### config.mk
export PLATFORM = ihp-sg13g2
export DESIGN_NAME = key_mode_ctrl_flat
export DESIGN_NICKNAME = d
export VERILOG_FILES = /design/src/rtl/key_pkg.sv /design/src/rtl/key_mode_ctrl_if.sv /design/src/rtl/key_debounce.sv /design/src/rtl/key_mode_ctrl.sv /design/src/flat_wrapper.sv
export SDC_FILE = /design/constraint.sdc
export NUM_CORES = 1
export LEC_CHECK = 0
export ABC_AREA = 1
export BUFFER_PORTS_ARGS = -buffer_cell sg13g2_buf_2
export CORE_ASPECT_RATIO = 1.5
export CORE_MARGIN = 24
export CORE_UTILIZATION = 64
export CTS_BUF_LIST = sg13g2_buf_2 sg13g2_buf_4 sg13g2_buf_8
export CTS_CLUSTER_SIZE = 4
export DETAILED_ROUTE_END_ITERATION = 6
export GPL_ROUTABILITY_DRIVEN = 0
export PLACE_DENSITY = 0.82
export SYNTH_ARGS = -nofsm -noshare
export SYNTH_HDL_FRONTEND = slang
export SYNTH_SLANG_ARGS = --single-unit
### constraint.sdc
create_clock -name sys_clk -period 4.4 [get_ports sys_clk]
set_input_delay 1.32 -clock sys_clk [delete_from_list [all_inputs] [get_ports sys_clk]]
set_output_delay 1.32 -clock sys_clk [all_outputs]
set_load 0.02 [all_outputs]
### src/rtl/key_pkg.sv
// key_pkg: shared types and defaults for the front-panel key controller.
//   rep_state_t      - auto-repeat FSM state encoding
//   DEF_*_CYCLES     - default timing constants for a 50 MHz sys_clk
//   cnt_w()          - counter width for a cycle count (never below 1)
package key_pkg;

    typedef enum logic [1:0] {
        IDLE   = 2'd0,
        HOLD   = 2'd1,
        REPEAT = 2'd2,
        LOCK   = 2'd3
    } rep_state_t;

    localparam int DEF_DEB_CYCLES    = 1_000_000;   // 20 ms
    localparam int DEF_HOLD_CYCLES   = 25_000_000;  // 500 ms
    localparam int DEF_REPEAT_CYCLES = 5_000_000;   // 100 ms

    function automatic int cnt_w(input int n);
        return (n > 1) ? $clog2(n) : 1;
    endfunction

endpackage

### src/rtl/key_mode_ctrl_if.sv
// key_mode_ctrl_if: front-panel key bundle.
//   key_mode_n / key_up_n / key_down_n - raw active-low buttons (async)
//   mode_cnt                           - current mode 0..3
//   key_inc / key_dec                  - one-cycle strobes
//   master: the panel side (drives keys); slave: the controller.
interface key_mode_ctrl_if;
    logic       key_mode_n;
    logic       key_up_n;
    logic       key_down_n;
    logic [1:0] mode_cnt;
    logic       key_inc;
    logic       key_dec;

    modport master (
        output key_mode_n, key_up_n, key_down_n,
        input  mode_cnt, key_inc, key_dec
    );

    modport slave (
        input  key_mode_n, key_up_n, key_down_n,
        output mode_cnt, key_inc, key_dec
    );
endinterface

### src/rtl/key_debounce.sv
// key_debounce: 2-FF synchronizer + debouncer for one active-low key.
//   sys_clk, sys_rst_n - clock, async active-low reset
//   i_key_n            - raw key level (asynchronous)
//   o_stable           - debounced level (1 = released)
//   o_press            - one-cycle pulse on a debounced 1->0 transition
import key_pkg::*;

module key_debounce #(
    parameter int DEB_CYCLES = DEF_DEB_CYCLES
) (
    input  logic sys_clk,
    input  logic sys_rst_n,
    input  logic i_key_n,
    output logic o_stable,
    output logic o_press
);

    localparam int             CW       = cnt_w(DEB_CYCLES);
    localparam logic [CW-1:0]  CNT_LAST = CW'(DEB_CYCLES - 1);

    logic          r_sync1, r_sync2;
    logic          r_stable;
    logic [CW-1:0] r_cnt;
    logic          r_press;

    always_ff @(posedge sys_clk or negedge sys_rst_n) begin
        if (!sys_rst_n) begin
            r_sync1  <= 1'b1;
            r_sync2  <= 1'b1;
            r_stable <= 1'b1;
            r_cnt    <= '0;
            r_press  <= 1'b0;
        end else begin
            r_sync1 <= i_key_n;
            r_sync2 <= r_sync1;
            r_press <= 1'b0;
            if (r_sync2 == r_stable) begin
                r_cnt <= '0;
            end else if (r_cnt == CNT_LAST) begin
                // Accept the new level; old level 1 means this is a press.
                r_stable <= r_sync2;
                r_cnt    <= '0;
                r_press  <= r_stable;
            end else begin
                r_cnt <= r_cnt + 1'b1;
            end
        end
    end

    assign o_stable = r_stable;
    assign o_press  = r_press;

endmodule

### src/rtl/key_mode_ctrl.sv
// key_mode_ctrl: front-panel key controller for the DDS wave generator.
//   sys_clk, sys_rst_n - 50 MHz clock, async active-low reset
//   bus (slave)        - raw keys in; mode_cnt, key_inc, key_dec out
// Mode presses step mode_cnt modulo 4. Up/down presses strobe key_inc /
// key_dec, with auto-repeat while held. Both held, or a mode press,
// locks the repeat FSMs until each key is released.
import key_pkg::*;

module key_mode_ctrl #(
    parameter int DEB_CYCLES    = DEF_DEB_CYCLES,
    parameter int HOLD_CYCLES   = DEF_HOLD_CYCLES,
    parameter int REPEAT_CYCLES = DEF_REPEAT_CYCLES
) (
    input  logic           sys_clk,
    input  logic           sys_rst_n,
    key_mode_ctrl_if.slave bus
);

    localparam int            TW        = cnt_w((HOLD_CYCLES > REPEAT_CYCLES) ?
                                                HOLD_CYCLES : REPEAT_CYCLES);
    localparam logic [TW-1:0] HOLD_LAST = TW'(HOLD_CYCLES - 1);
    localparam logic [TW-1:0] REP_LAST  = TW'(REPEAT_CYCLES - 1);

    // bit 0 = mode, 1 = up, 2 = down
    logic [2:0] w_raw_n;
    logic [2:0] w_stable;
    logic [2:0] w_press;
    logic       w_mode_press;
    logic       w_lock_all;
    logic [1:0] w_fire;
    logic [1:0] r_mode_cnt;

    assign w_raw_n = {bus.key_down_n, bus.key_up_n, bus.key_mode_n};

    key_debounce #(.DEB_CYCLES(DEB_CYCLES)) u_deb[2:0] (
        .sys_clk   (sys_clk),
        .sys_rst_n (sys_rst_n),
        .i_key_n   (w_raw_n),
        .o_stable  (w_stable),
        .o_press   (w_press)
    );

    assign w_mode_press = w_press[0] & ~w_stable[0];
    // A mode press or both inc/dec held cancels all repeat activity.
    assign w_lock_all   = w_mode_press | (~w_stable[1] & ~w_stable[2]);

    always_ff @(posedge sys_clk or negedge sys_rst_n) begin
        if (!sys_rst_n)
            r_mode_cnt <= 2'd0;
        else if (w_mode_press)
            r_mode_cnt <= r_mode_cnt + 2'd1;
    end

    // g = 0: up/inc, g = 1: down/dec
    for (genvar g = 0; g < 2; g++) begin : g_rep
        rep_state_t    r_state;
        logic [TW-1:0] r_timer;
        logic          r_fire;

        always_ff @(posedge sys_clk or negedge sys_rst_n) begin
            if (!sys_rst_n) begin
                r_state <= IDLE;
                r_timer <= '0;
                r_fire  <= 1'b0;
            end else begin
                r_fire <= 1'b0;
                if (w_lock_all) begin
                    r_state <= LOCK;
                    r_timer <= '0;
                end else begin
                    case (r_state)
                        IDLE: if (w_press[g+1]) begin
                            r_fire  <= 1'b1;
                            r_state <= HOLD;
                            r_timer <= '0;
                        end
                        HOLD: if (w_stable[g+1]) begin
                            r_state <= IDLE;
                            r_timer <= '0;
                        end else if (r_timer == HOLD_LAST) begin
                            r_fire  <= 1'b1;
                            r_state <= REPEAT;
                            r_timer <= '0;
                        end else begin
                            r_timer <= r_timer + 1'b1;
                        end
                        REPEAT: if (w_stable[g+1]) begin
                            r_state <= IDLE;
                            r_timer <= '0;
                        end else if (r_timer == REP_LAST) begin
                            r_fire  <= 1'b1;
                            r_timer <= '0;
                        end else begin
                            r_timer <= r_timer + 1'b1;
                        end
                        LOCK: if (w_stable[g+1]) begin
                            r_state <= IDLE;
                            r_timer <= '0;
                        end
                        default: r_state <= IDLE;
                    endcase
                end
            end
        end

        assign w_fire[g] = r_fire;
    end

    // Strobes cannot coincide: a strobe needs its key held, and both
    // held forces LOCK.
    assign bus.mode_cnt = r_mode_cnt;
    assign bus.key_inc  = w_fire[0];
    assign bus.key_dec  = w_fire[1];

endmodule

### src/flat_wrapper.sv
// flat-port wrapper written by rule: the top's interface ports become plain ports
module key_mode_ctrl_flat 
#(
    parameter int DEB_CYCLES    = DEF_DEB_CYCLES,
    parameter int HOLD_CYCLES   = DEF_HOLD_CYCLES,
    parameter int REPEAT_CYCLES = DEF_REPEAT_CYCLES
)
  (sys_clk, sys_rst_n, bus_key_mode_n, bus_key_up_n, bus_key_down_n, bus_mode_cnt, bus_key_inc, bus_key_dec);
  key_mode_ctrl_if bus_i ();
  input  logic sys_clk;
  input  logic sys_rst_n;
  input wire logic [$bits(bus_i.key_mode_n)-1:0] bus_key_mode_n;
  input wire logic [$bits(bus_i.key_up_n)-1:0] bus_key_up_n;
  input wire logic [$bits(bus_i.key_down_n)-1:0] bus_key_down_n;
  output wire logic [$bits(bus_i.mode_cnt)-1:0] bus_mode_cnt;
  output wire logic [$bits(bus_i.key_inc)-1:0] bus_key_inc;
  output wire logic [$bits(bus_i.key_dec)-1:0] bus_key_dec;
  assign bus_i.key_mode_n = bus_key_mode_n;
  assign bus_i.key_up_n = bus_key_up_n;
  assign bus_i.key_down_n = bus_key_down_n;
  assign bus_mode_cnt = bus_i.mode_cnt;
  assign bus_key_inc = bus_i.key_inc;
  assign bus_key_dec = bus_i.key_dec;
  key_mode_ctrl #(.DEB_CYCLES(DEB_CYCLES), .HOLD_CYCLES(HOLD_CYCLES), .REPEAT_CYCLES(REPEAT_CYCLES)) u_core (.sys_clk(sys_clk), .sys_rst_n(sys_rst_n), .bus(bus_i));
endmodule
==> results of run 1 <==
sequential cells by signal, summed over array words and instances (netlist names):
signal,cells
u_core.bus.mode_cnt,2
u_core.g_rep.r_timer,50
u_core.u_deb.o_press,3
u_core.g_rep.r_state,4
u_core.u_deb.r_sync1,3
u_core.u_deb.r_sync2,3
u_core.bus.key_dec,1
u_core.bus.key_inc,1
u_core.u_deb.o_stable,3
u_core.u_deb.r_cnt,60
cells in the mapped netlist:
| master | count | area share (%) |
|---|---|---|
| inv_1 | 133 | 6.2 |
| dfrbpq_1 | 130 | 55 |
| nor2_1 | 128 | 8.0 |
| nand2_1 | 92 | 5.8 |
| nor3_1 | 92 | 7.2 |
| nand3_1 | 39 | 3.1 |
| o21ai_1 | 22 | 1.7 |
| nand4_1 | 20 | 1.9 |
| a21oi_1 | 16 | 1.3 |
| nor3_2 | 14 | 2.0 |
| nor2b_1 | 11 | 0.86 |
| nor4_1 | 11 | 1.0 |
| and2_1 | 9 | 0.70 |
| nand2b_1 | 8 | 0.63 |
| a22oi_1 | 7 | 0.66 |
| buf_1 | 6 | 0.38 |
| nand2_2 | 5 | 0.47 |
| nor2_2 | 5 | 0.47 |
| and3_1 | 4 | 0.44 |
| xnor2_1 | 3 | 0.38 |
| xor2_1 | 3 | 0.38 |
| a21o_1 | 2 | 0.22 |
| buf_2 | 2 | 0.16 |
| nand3b_1 | 2 | 0.22 |
| nor4_2 | 2 | 0.38 |
| a21oi_2 | 1 | 0.13 |
| buf_8 | 1 | 0.20 |
| nand2b_2 | 1 | 0.13 |
| or4_1 | 1 | 0.13 |
layout make-up:
cell class,instances,area (sq um)
repair buffers,36,276
inverters,133,724
multi-input cells,498,4410
fillers,734,4430
clock buffers,49,1160
flip-flops and latches,130,6370
clock inverters,2,10.9
through the flow:
| step | cell area (sq um) | instances |
|---|---|---|
| 2_1_floorplan | 11600 | 770 |
| 3_3_place_gp | 11800 | 797 |
| 3_5_place_dp | 11800 | 797 |
| 4_1_cts | 12900 | 848 |
| 5_1_grt | 12900 | 848 |
| 6_report | 12900 | 848 |
cell families (layout without fill, tap and decap cells):
group	Yosys count	in the layout	synth area share, %
buffers and inverters	142	220	6.98
AND/OR/NAND/NOR	444	444	33.3
flip-flops	130	130	55.0
XOR/XNOR	6	6	0.752
AO/OA/AOI/OAI	48	48	3.97
layout by cell type (no fill, tap or decap):
cell / count
inv_1: 135
dfrbpq_1: 130
nor2_1: 128
nand2_1: 92
nor3_1: 92
buf_8: 49
nand3_1: 39
buf_1: 28
o21ai_1: 22
nand4_1: 20
a21oi_1: 16
nor3_2: 14
nor4_1: 11
nor2b_1: 11
and2_1: 9
nand2b_1: 8
buf_2: 8
a22oi_1: 7
nand2_2: 5
nor2_2: 5
and3_1: 4
xor2_1: 3
xnor2_1: 3
nand3b_1: 2
a21o_1: 2
nor4_2: 2
or4_1: 1
a21oi_2: 1
nand2b_2: 1
routing by layer:
| metal | GRT usage, % | share of wire (%) |
|---|---|---|
| Metal5 | 0 | 0.10 |
| Metal4 | 0.201 | 5.7 |
| Metal3 | 10.3 | 35 |
| Metal2 | 23.1 | 60 |
worst paths after layout:
check                                              to  slack (ps)                     start
max in group sys_clk                  bus_mode_cnt[0]        2440    u_core.bus.mode_cnt[0]
hold reg to reg               u_core.u_deb[1].r_sync2         190   u_core.u_deb[1].r_sync1
min in group asynchronous   u_core.u_deb[2].r_cnt[10]        1260                 sys_rst_n
setup reg to reg           u_core.g_rep[0].r_timer[3]        2480  u_core.u_deb[2].o_stable
hold / removal                u_core.u_deb[1].r_sync2         190   u_core.u_deb[1].r_sync1
setup / recovery            u_core.u_deb[0].r_cnt[13]        2190                 sys_rst_n
critical path: stages:
cell	delay [ps]
buf_2	110
buf_1	180
buf_1	200
buf_1	240
buf_1	260
power by group:
| group | switching [W] | total (W) | internal [W] |
|---|---|---|---|
| clock | 0.000382 | 0.00120 | 0.000814 |
| combinational | 0.0000249 | 0.0000324 | 0.00000744 |
| sequential | 0.00000344 | 0.00161 | 0.00161 |
==> results.md, run 1 <==
- Tapcell count: 0
- Detailed-route DRC error count: 0
- Synthesized area per cell: 15.1 sq um
- Diodes inserted: 0
- FF+latch count, synth: between 100 and 150
- Starting density of the core: about two thirds
- RSZ-0062 raised after global routing: false
- Worst Hold Class: reg2reg
- CTS H-Tree Depth: 5
- Clock Latency Late Sink: around 300 ps
- Die area: around 34,000 sq um
- Fin. Hold Viols: 0
- Sum of negative setup slack: 0 ps
- Post-DP HPWL: around 14,000 um
- Worst EP arrival: about 2300 ps
- Nets: 853
- Post_cts resized: 0
- Clk slew on worst S/H paths: ~20 ps
- Mapped Cells: 770
- Hold_buf cts: 0
- Leakage: approximately 350 nW
- Die height: 213 um
- Metal3 WL: around 6600 um
- Setup Fix Bufs, Post-CTS: 0
- Fmax: roughly 0.45 GHz
- Vias/cell: 6.42
- Yosys warns: 1
- R2R cell count: 11
- Hold Path Stages: 0
- Crit path capture type: asynchronous set/reset pin
- Routed wl Metal4: between 1000 and 1500 um
- Core area: between 15,000 and 20,000 sq um
- Status: complete, but fails checks
- Failing checks: max-fanout violations
- Vias in the first global route: around 5,200
- CTS Buf Count: between 40 and 50
- Initial detailed-routing violation count: between 300 and 400
- Final WS setup: about 2200 ps
- # IOs: 9
- Setup violators final: 0
- Minimum clock period: approximately 2200 ps
- Netlist cell types: 29
- Sequential-to-total area share from yosys stat: between 50% and 60%
- DRT Wirelength: between 15,000 and 20,000 um
- DRT Metal2 WL: 11,400 um
- PD cells: roughly 220 nW/um^2
- Antenna violations before repair: 0
- First-pass GRT wire length: about 32,000 um
- Setup WS pre-CTS: about 1900 ps
- Clock Skew: 8.05 ps
- Detail Route Antenna Nets: 0
- Min Hold Slack: ~190 ps
- CTS sink count: 130
- Worst-margin pin slew: just over 300 ps
- Root buffer cell: buf_8
- Total grt overflow: 0
- Maxcap violations: 0
- Layout cell share with drive strength beyond 1: 10.0%
- Pins over their slew limit: 0
- Area delta synth->final: 11.7%
- CP Data Required Time: around 4500 ps
- Clock buffer depth: 3
- Pin count of the biggest net entering global routing: 17
- Layout Utilization: between 70% and 80%
- Wire length per cell: roughly 23 um
- Final Cycle Share: 50.3%
- Syn Nets: approximately 780
- Crit path max fanout: 8
- Normalized max-slew margin: ~90%
- WS Path Type: in2async
- IO buf count: 8
- Synth Cell Area: around 12,000 sq um
- DRT Pass-1 Iters: 4
- Cell Rows: 42
- Overall routing resource usage: 8.06%
- Total power: between 0.002 and 0.003 W
- Max-fanout violation count: 1
- Via Count: roughly 5,400
- CTS tree: done
- Crit start category: primary input
- Die X: 158 um
- Worst vdd ir: between 2000 and 3000 uV
(Power assumes the default switching activity.)
==> inputs of run 2 (changes only) <==
- CORE_UTILIZATION: 64 -> 57
- PLACE_DENSITY: 0.82 -> 0.77
- clock period: 4.4 -> 1.78 ns (I/O delays scaled with it)
==> results.md, run 2 (same netlist as run 1, synthesis figures left out) <==
- CP peak stage delay: 190 ps (was 260 ps)
- Initial detailed-routing violation count: 287 (was 357)
- Fin. Hold Viols: 0 (unchanged)
- Setup WS pre-CTS: -4.25 ps (was 1900 ps)
- Diodes inserted: 0 (unchanged)
- Detailed-route DRC error count: 0 (unchanged)
- R2R Path End: u_core.u_deb[0].r_cnt[19] (was u_core.g_rep[0].r_timer[3])
- Final Instance Count excl. Fillers: 907 (was 848)
- Layout cell share with drive strength beyond 1: 13.8% (was 10.0%)
- Placed Area: 11,900 sq um (was 11,800 sq um)
- Total grt overflow: 0 (unchanged)
- Normalized max-slew margin: 88.0% (was 87.6%)
- Clock Latency Late Sink: 300 ps (about the same)
- IO buf count: 8 (unchanged)
- Setup violators final: 0 (unchanged)
- CP Data Required Time: 1960 ps (was 4510 ps)
- Tapcell count: 0 (unchanged)
- Worst Hold Class: reg2reg (unchanged)
- Maxcap violations: 0 (unchanged)
- Clock Skew: 7.51 ps (was 8.05 ps)
- Area delta synth->final: 17.0% (was 11.7%)
- Vias in the first global route: 5,160 (was 5,230)
- Die height: 223 um (was 213 um)
- Clock buffer depth: 3 (unchanged)
- DRT Pass-1 Iters: 7 (was 4)
- Final WS setup: 3.60 ps (was 2190 ps)
- Worst vdd ir: 5520 uV (was 2870 uV)
- Hold_buf cts: 0 (unchanged)
- FF-to-FF setup slack: 4 ps (was 2480 ps)
- Most used cell, CP: nor3_2 (was buf_1)
- # IOs: 9 (unchanged)
- Worst-margin pin slew: 301 ps (was 312 ps)
- GR Util Metal4: 0.0619% (was 0.201%)
- Pins over their slew limit: 0 (unchanged)
- Largest Register: u_core.u_deb.r_cnt (unchanged)
- WS Path Type: reg2reg (was in2async)
- Crit path buffers/inverters: 1 (was 5)
- Cells after DPL: 806 (was 797)
- Minimum clock period: roughly 1800 ps
- Die area: 36,600 sq um (was 33,600 sq um)
- Hold Path Stages: 0 (unchanged)
- Critical path, cell by cell: nand2_2 > nor3_2 > nand4_1 > nor3_2 > nand3_1 > nor3_2 > nand3_1 > buf_1 > nor3_2 > nand3_1 > nand2_1 > nor2b_1 (was buf_2 > buf_1 > buf_1 > buf_1 > buf_1)
- Max-fanout violation count: 1 (unchanged)
- Layout Utilization: 68.6% (was 74.5%)
- Sequential Power Share: 56.7% (about the same)
- Gate power share: 1.3% (was 1.1%)
- Overall routing resource usage: 6.94% (was 8.06%)
- GR peak layer: Metal2 (unchanged)
- Crit start category: register (was primary input)
- Failing checks: max-fanout violations (unchanged)
- P_int: 0.00601 W (was 0.00243 W)
- RR Startpoint: u_core.u_deb[0].r_cnt[1] (was u_core.u_deb[2].o_stable)
- Clock Power Share: 42.0% (was 42.1%)
- Most frequent cells in the layout: inv_1, nor2_1, dfrbpq_1, nand2_1, nor3_1 (was inv_1, dfrbpq_1, nor2_1, nand2_1, nor3_1)
- Worst EP arrival: 1960 ps (was 2320 ps)
- CTS tree: done (unchanged)
- Clk slew on worst S/H paths: 20 ps (about the same)
- Starting density of the core: 58.7% (was 66.7%)
- CTS H-Tree Depth: 5 (unchanged)
- Metal2 Resource Use GR: 19.4% (was 23.1%)
- Most common cell after layout, fill and taps aside: inv_1 (unchanged)
- Vias/cell: 6.16 (was 6.42)
- Via Count: 5,587 (was 5,444)
- Detail Route Antenna Nets: 0 (unchanged)
- Pin count of the biggest net entering global routing: 17 (unchanged)
- CTS Buf Count: 49 (unchanged)
- Die X: 164 um (was 158 um)
- Crit path capture type: register (was asynchronous set/reset pin)
- Root buffer cell: buf_8 (unchanged)
- PD cells: 518 nW/um^2 (was 219 nW/um^2)
- Fmax: 0.563 GHz
- Switching Share: 14.3% (was 14.5%)
- Final Cycle Share: 99.8%
- CTS sink count: 130 (unchanged)
- RSZ-0062 raised after global routing: true (was false)
- Antenna violations before repair: 0 (unchanged)
- First-pass GRT wire length: 30,300 um (was 31,900 um)
- DRT Wirelength: 18,800 um (was 19,100 um)
- Hold EP: u_core.u_deb[2].r_sync2 (was u_core.u_deb[1].r_sync2)
- HP Start: u_core.u_deb[2].r_sync1 (was u_core.u_deb[1].r_sync1)
- Cell Rows: 45 (was 42)
- Design area: 13,600 sq um (was 12,900 sq um)
- R2R cell count: 12 (was 11)
- Sum of negative setup slack: 0 ps (unchanged)
- Critical path's top delay family: simple AND/OR/NAND/NOR gates (was buffers and inverters)
- Core area: 19,800 sq um (was 17,400 sq um)
- GR Util Metal3: 9.42% (was 10.3%)
- Nets: 912 (was 853)
- Wire length per cell: 20.7 um (was 22.5 um)
- Top Registers: u_core.u_deb.r_cnt x60, u_core.g_rep.r_timer x50, u_core.g_rep.r_state x4 (unchanged)
- Post-DP HPWL: 13,100 um (was 13,600 um)
- Switching pwr: 0.00101 W (was 0.000410 W)
- Max stage delay cell, worst path: dfrbpq_1 (was buf_1)
- Largest register FFs: 60 (unchanged)
- Crit path max fanout: 3 (was 8)
- Leakage: 463 nW (was 355 nW)
- Status: complete, but fails checks (unchanged)
[run 2: metrics by stage]
step,hold WS [ps],total power [W]
after floorplan,184,0.00404
after global placement,184,0.00410
after detailed placement,184,0.00410
after CTS,190,0.00704
after global routing,195,0.00719
final,190,0.00702
[run 2: final cells by class]
class / count / area [sq um]
Clock buffer: 49 / 1160
Clock inverter: 2 / 10.9
Fill cell: 948 / 6200
Inverter: 133 / 728
Multi-Input combinational cell: 498 / 4540
Sequential cell: 130 / 6380
Timing Repair Buffer: 95 / 749
[run 2: repair_timing]
action	4_1_cts	5_1_grt
endpoints found under the setup margin	2	39
setup buffers	3	47
pin swaps	2	45
resized for setup	1	32
hold endpoints to repair	0	0
[run 2: worst max-delay path by stage]
| stage | startpoint | endpoint | cells after the start |
|---|---|---|---|
| floorplan | u_core.u_deb[2].r_cnt[0] | u_core.u_deb[2].r_cnt[19] | 11 |
| global placement | u_core.u_deb[1].r_cnt[0] | u_core.u_deb[1].r_cnt[17] | 11 |
| detailed placement | u_core.u_deb[2].r_cnt[0] | u_core.u_deb[2].r_cnt[19] | 11 |
| CTS | u_core.u_deb[2].o_stable | u_core.g_rep[1].r_timer[24] | 12 |
| global route | u_core.u_deb[0].r_cnt[1] | u_core.u_deb[0].r_cnt[19] | 12 |
| finish | u_core.u_deb[0].r_cnt[1] | u_core.u_deb[0].r_cnt[19] | 12 |
[run 2: metal layers]
layer / part of all wire (%) / routed length, um
Metal2: 58 / 10800
Metal3: 37 / 6980
Metal4: 5.1 / 954
Metal5: 0.011 / 2
[run 2: power by group through the flow]
stage / registers (W) / clock network [W] / logic (W)
floorplan: 0.00401 / 0 / 0.0000230
global placement: 0.00401 / 0 / 0.0000834
detailed placement: 0.00401 / 0 / 0.0000859
CTS: 0.00398 / 0.00297 / 0.0000867
global route: 0.00398 / 0.00311 / 0.000101
finish: 0.00399 / 0.00295 / 0.0000902
[run 2: worst register-to-register path: cells and delay by family (launching register included)]
| family | cells | stage delay (ps) |
|---|---|---|
| buf+inv | 1 | 120 |
| simple gates | 11 | 1370 |
| flops | 1 | 190 |
==> inputs of run 3 (changes only) <==
- CORE_UTILIZATION: 57 -> 56
- CTS_BUF_LIST: sg13g2_buf_2 sg13g2_buf_4 sg13g2_buf_8 -> unset
- PLACE_DENSITY: 0.77 -> 0.75
==> results.md, run 3 (same netlist as run 1, synthesis figures left out) <==
- Fillers: 890 (was 948)
- Clk slew on worst S/H paths: 20 ps (about the same)
- Post-DP HPWL: 13,000 um (was 13,100 um)
- PD cells: 566 nW/um^2 (was 518 nW/um^2)
- Die X: 165 um (was 164 um)
- Total grt overflow: 0 (unchanged)
- P_int: 0.00666 W (was 0.00601 W)
- Cell Rows: 45 (unchanged)
- Placed Area: 11,900 sq um (about the same)
- Routed wl Metal4: 1020 um (was 954 um)
- Pins over their slew limit: 0 (unchanged)
- Crit path max fanout: 4 (was 3)
- Min Hold Slack: 194 ps (was 190 ps)
- Starting density of the core: 58.2% (was 58.7%)
- Die height: 224 um (was 223 um)
- Status: complete, but fails checks (unchanged)
- Crit start category: register (unchanged)
- Overall routing resource usage: 6.80% (was 6.94%)
- Area delta synth->final: 18.7% (was 17.0%)
- Clock Latency Late Sink: 360 ps (was 300 ps)
- Fin. Hold Viols: 0 (unchanged)
- DRT Metal2 WL: 10,700 um (was 10,800 um)
- CP Data Required Time: 2020 ps (was 1960 ps)
- Hold_buf cts: 0 (unchanged)
- Final WS setup: -79.9 ps (was 3.60 ps)
- Maxcap violations: 0 (unchanged)
- Detailed-route DRC error count: 0 (unchanged)
- Fmax: 0.538 GHz (was 0.563 GHz)
- Switching Share: 14.5% (was 14.3%)
- Most frequent cells in the layout: inv_1, nor2_1, dfrbpq_1, nor3_1, nand2_1 (was inv_1, nor2_1, dfrbpq_1, nand2_1, nor3_1)
- Crit path capture type: register (unchanged)
- Vias/cell: 6.11 (was 6.16)
- CTS H-Tree Depth: 5 (unchanged)
- Antenna violations before repair: 0 (unchanged)
- Tapcell count: 0 (unchanged)
- Detail Route Antenna Nets: 0 (unchanged)
- Max-fanout violation count: 1 (unchanged)
- DRT Pass-1 Iters: 5 (was 7)
- FF-to-FF setup slack: -80 ps (was 4 ps)
- Normalized max-slew margin: 88.4% (was 88.0%)
- Minimum clock period: 1860 ps (was 1780 ps)
- Initial detailed-routing violation count: 316 (was 287)
- Design area: 13,800 sq um (was 13,600 sq um)
- Leakage: 478 nW (was 463 nW)
- RSZ-0062 raised after global routing: true (unchanged)
- Nets: 903 (was 912)
- Cells after DPL: 808 (was 806)
- Root buffer cell: buf_8 (unchanged)
- # IOs: 9 (unchanged)
- Worst Hold Class: reg2reg (unchanged)
- Core area: 19,900 sq um (was 19,800 sq um)
- IO buf count: 8 (unchanged)
- CTS Buf Count: 49 (unchanged)
- Metal3 WL: 7000 um (was 6980 um)
- Worst vdd ir: 8190 uV (was 5520 uV)
- Worst-margin pin slew: 292 ps (was 301 ps)
- Setup violators final: 3 (was 0)
- CTS sink count: 130 (unchanged)
- Most common cell after layout, fill and taps aside: inv_1 (unchanged)
- Final Instance Count excl. Fillers: 898 (was 907)
- Gate power share: 1.1% (was 1.3%)
- Failing checks: max-fanout violations, negative setup slack (was max-fanout violations)
- Pin count of the biggest net entering global routing: 17 (unchanged)
- Wire length per cell: 20.8 um (was 20.7 um)
- Vias in the first global route: 5,245 (was 5,160)
- Clock Power Share: 47.7% (was 42.0%)
- Worst EP arrival: 2100 ps (was 1960 ps)
- Via Count: 5,487 (was 5,587)
- Largest Register: u_core.u_deb.r_cnt (unchanged)
- Sequential Power Share: 51.2% (was 56.7%)
- Switching pwr: 0.00113 W (was 0.00101 W)
- DRT Wirelength: 18,700 um (was 18,800 um)
- Diodes inserted: 0 (unchanged)
- Clock buffer depth: 3 (unchanged)
- Largest register FFs: 60 (unchanged)
- CTS tree: done (unchanged)
- Clock Skew: 7.19 ps (was 7.51 ps)
- Die area: 37,100 sq um (was 36,600 sq um)
- Final Cycle Share: 104% (was 99.8%)
- Top Registers: u_core.u_deb.r_cnt x60, u_core.g_rep.r_timer x50, u_core.g_rep.r_state x4 (unchanged)
- WS Path Type: reg2reg (unchanged)
- Layout cell share with drive strength beyond 1: 12.9% (was 13.8%)
- First-pass GRT wire length: 30,500 um (was 30,300 um)
## run 3: cell type report
class | instances | area (sq um) | share of cell area (%)
Sequential cell | 130 | 6380 | 46.4
Timing Repair Buffer | 86 | 650 | 4.72
Multi-Input combinational cell | 498 | 4480 | 32.6
Clock inverter | 2 | 10.9 | 0.0791
Inverter | 133 | 729 | 5.30
Clock buffer | 49 | 1500 | 10.9
## run 3: power groups by stage
stage                     combinational, W  sequential (W)  clock, W
after floorplan                  0.0000230         0.00401         0
after global placement           0.0000792         0.00401         0
after detailed placement         0.0000827         0.00401         0
after CTS                        0.0000835         0.00398   0.00374
after global routing             0.0000953         0.00399   0.00388
final                            0.0000838         0.00399   0.00372
## run 3: worst max-delay path, cell delays in order (launching register included)
cell	delay (ps)
dfrbpq_2	190
nand2_2	60
nor3_2	140
nand4_1	180
nor3_2	170
nand3_1	150
nor3_2	180
nand3_1	180
buf_2	130
nor3_2	140
nand3_1	130
nand2_1	70
nor2b_1	30
## run 3: timing repair
item	in CTS	in global routing
setup endpoints to repair	2	34
gates resized for setup	1	26
gates cloned	0	0
setup buffers	4	36
endpoints found under the hold margin	0	0
pin swaps	3	40
## run 3: metal layers
metal | GRT usage, % | share of wire [%] | vias up
Metal1 | - | - | 2859
Metal5 | 0 | 0.053 | -
Metal2 | 18.4 | 57 | 2433
Metal4 | 0.225 | 5.5 | 5
Metal3 | 9.40 | 37 | 190
## run 3: final timing paths
path,start,endpoint,cells after the start
max,u_core.u_deb[0].r_cnt[0],u_core.u_deb[0].r_cnt[19],12
min,u_core.u_deb[1].r_sync1,u_core.u_deb[1].r_sync2,0
max reg2reg,u_core.u_deb[0].r_cnt[0],u_core.u_deb[0].r_cnt[19],12
min reg2reg,u_core.u_deb[1].r_sync1,u_core.u_deb[1].r_sync2,0
max in group asynchronous,sys_rst_n,u_core.g_rep[0].r_timer[12],3
min in group asynchronous,sys_rst_n,u_core.u_deb[2].r_cnt[5],2
## run 3: through the flow
step	setup WS, ps	setup TNS, ps	utilization [%]	total power, W
4_1_cts	2.46	0	67.3	0.00781
6_report	-79.9	-107	69.0	0.00779
3_3_place_gp	111	0	59.6	0.00409
5_1_grt	-194	-1140	69.0	0.00796
2_1_floorplan	267	0	-	0.00404
3_5_place_dp	-39.1	-45.6	59.6	0.00410
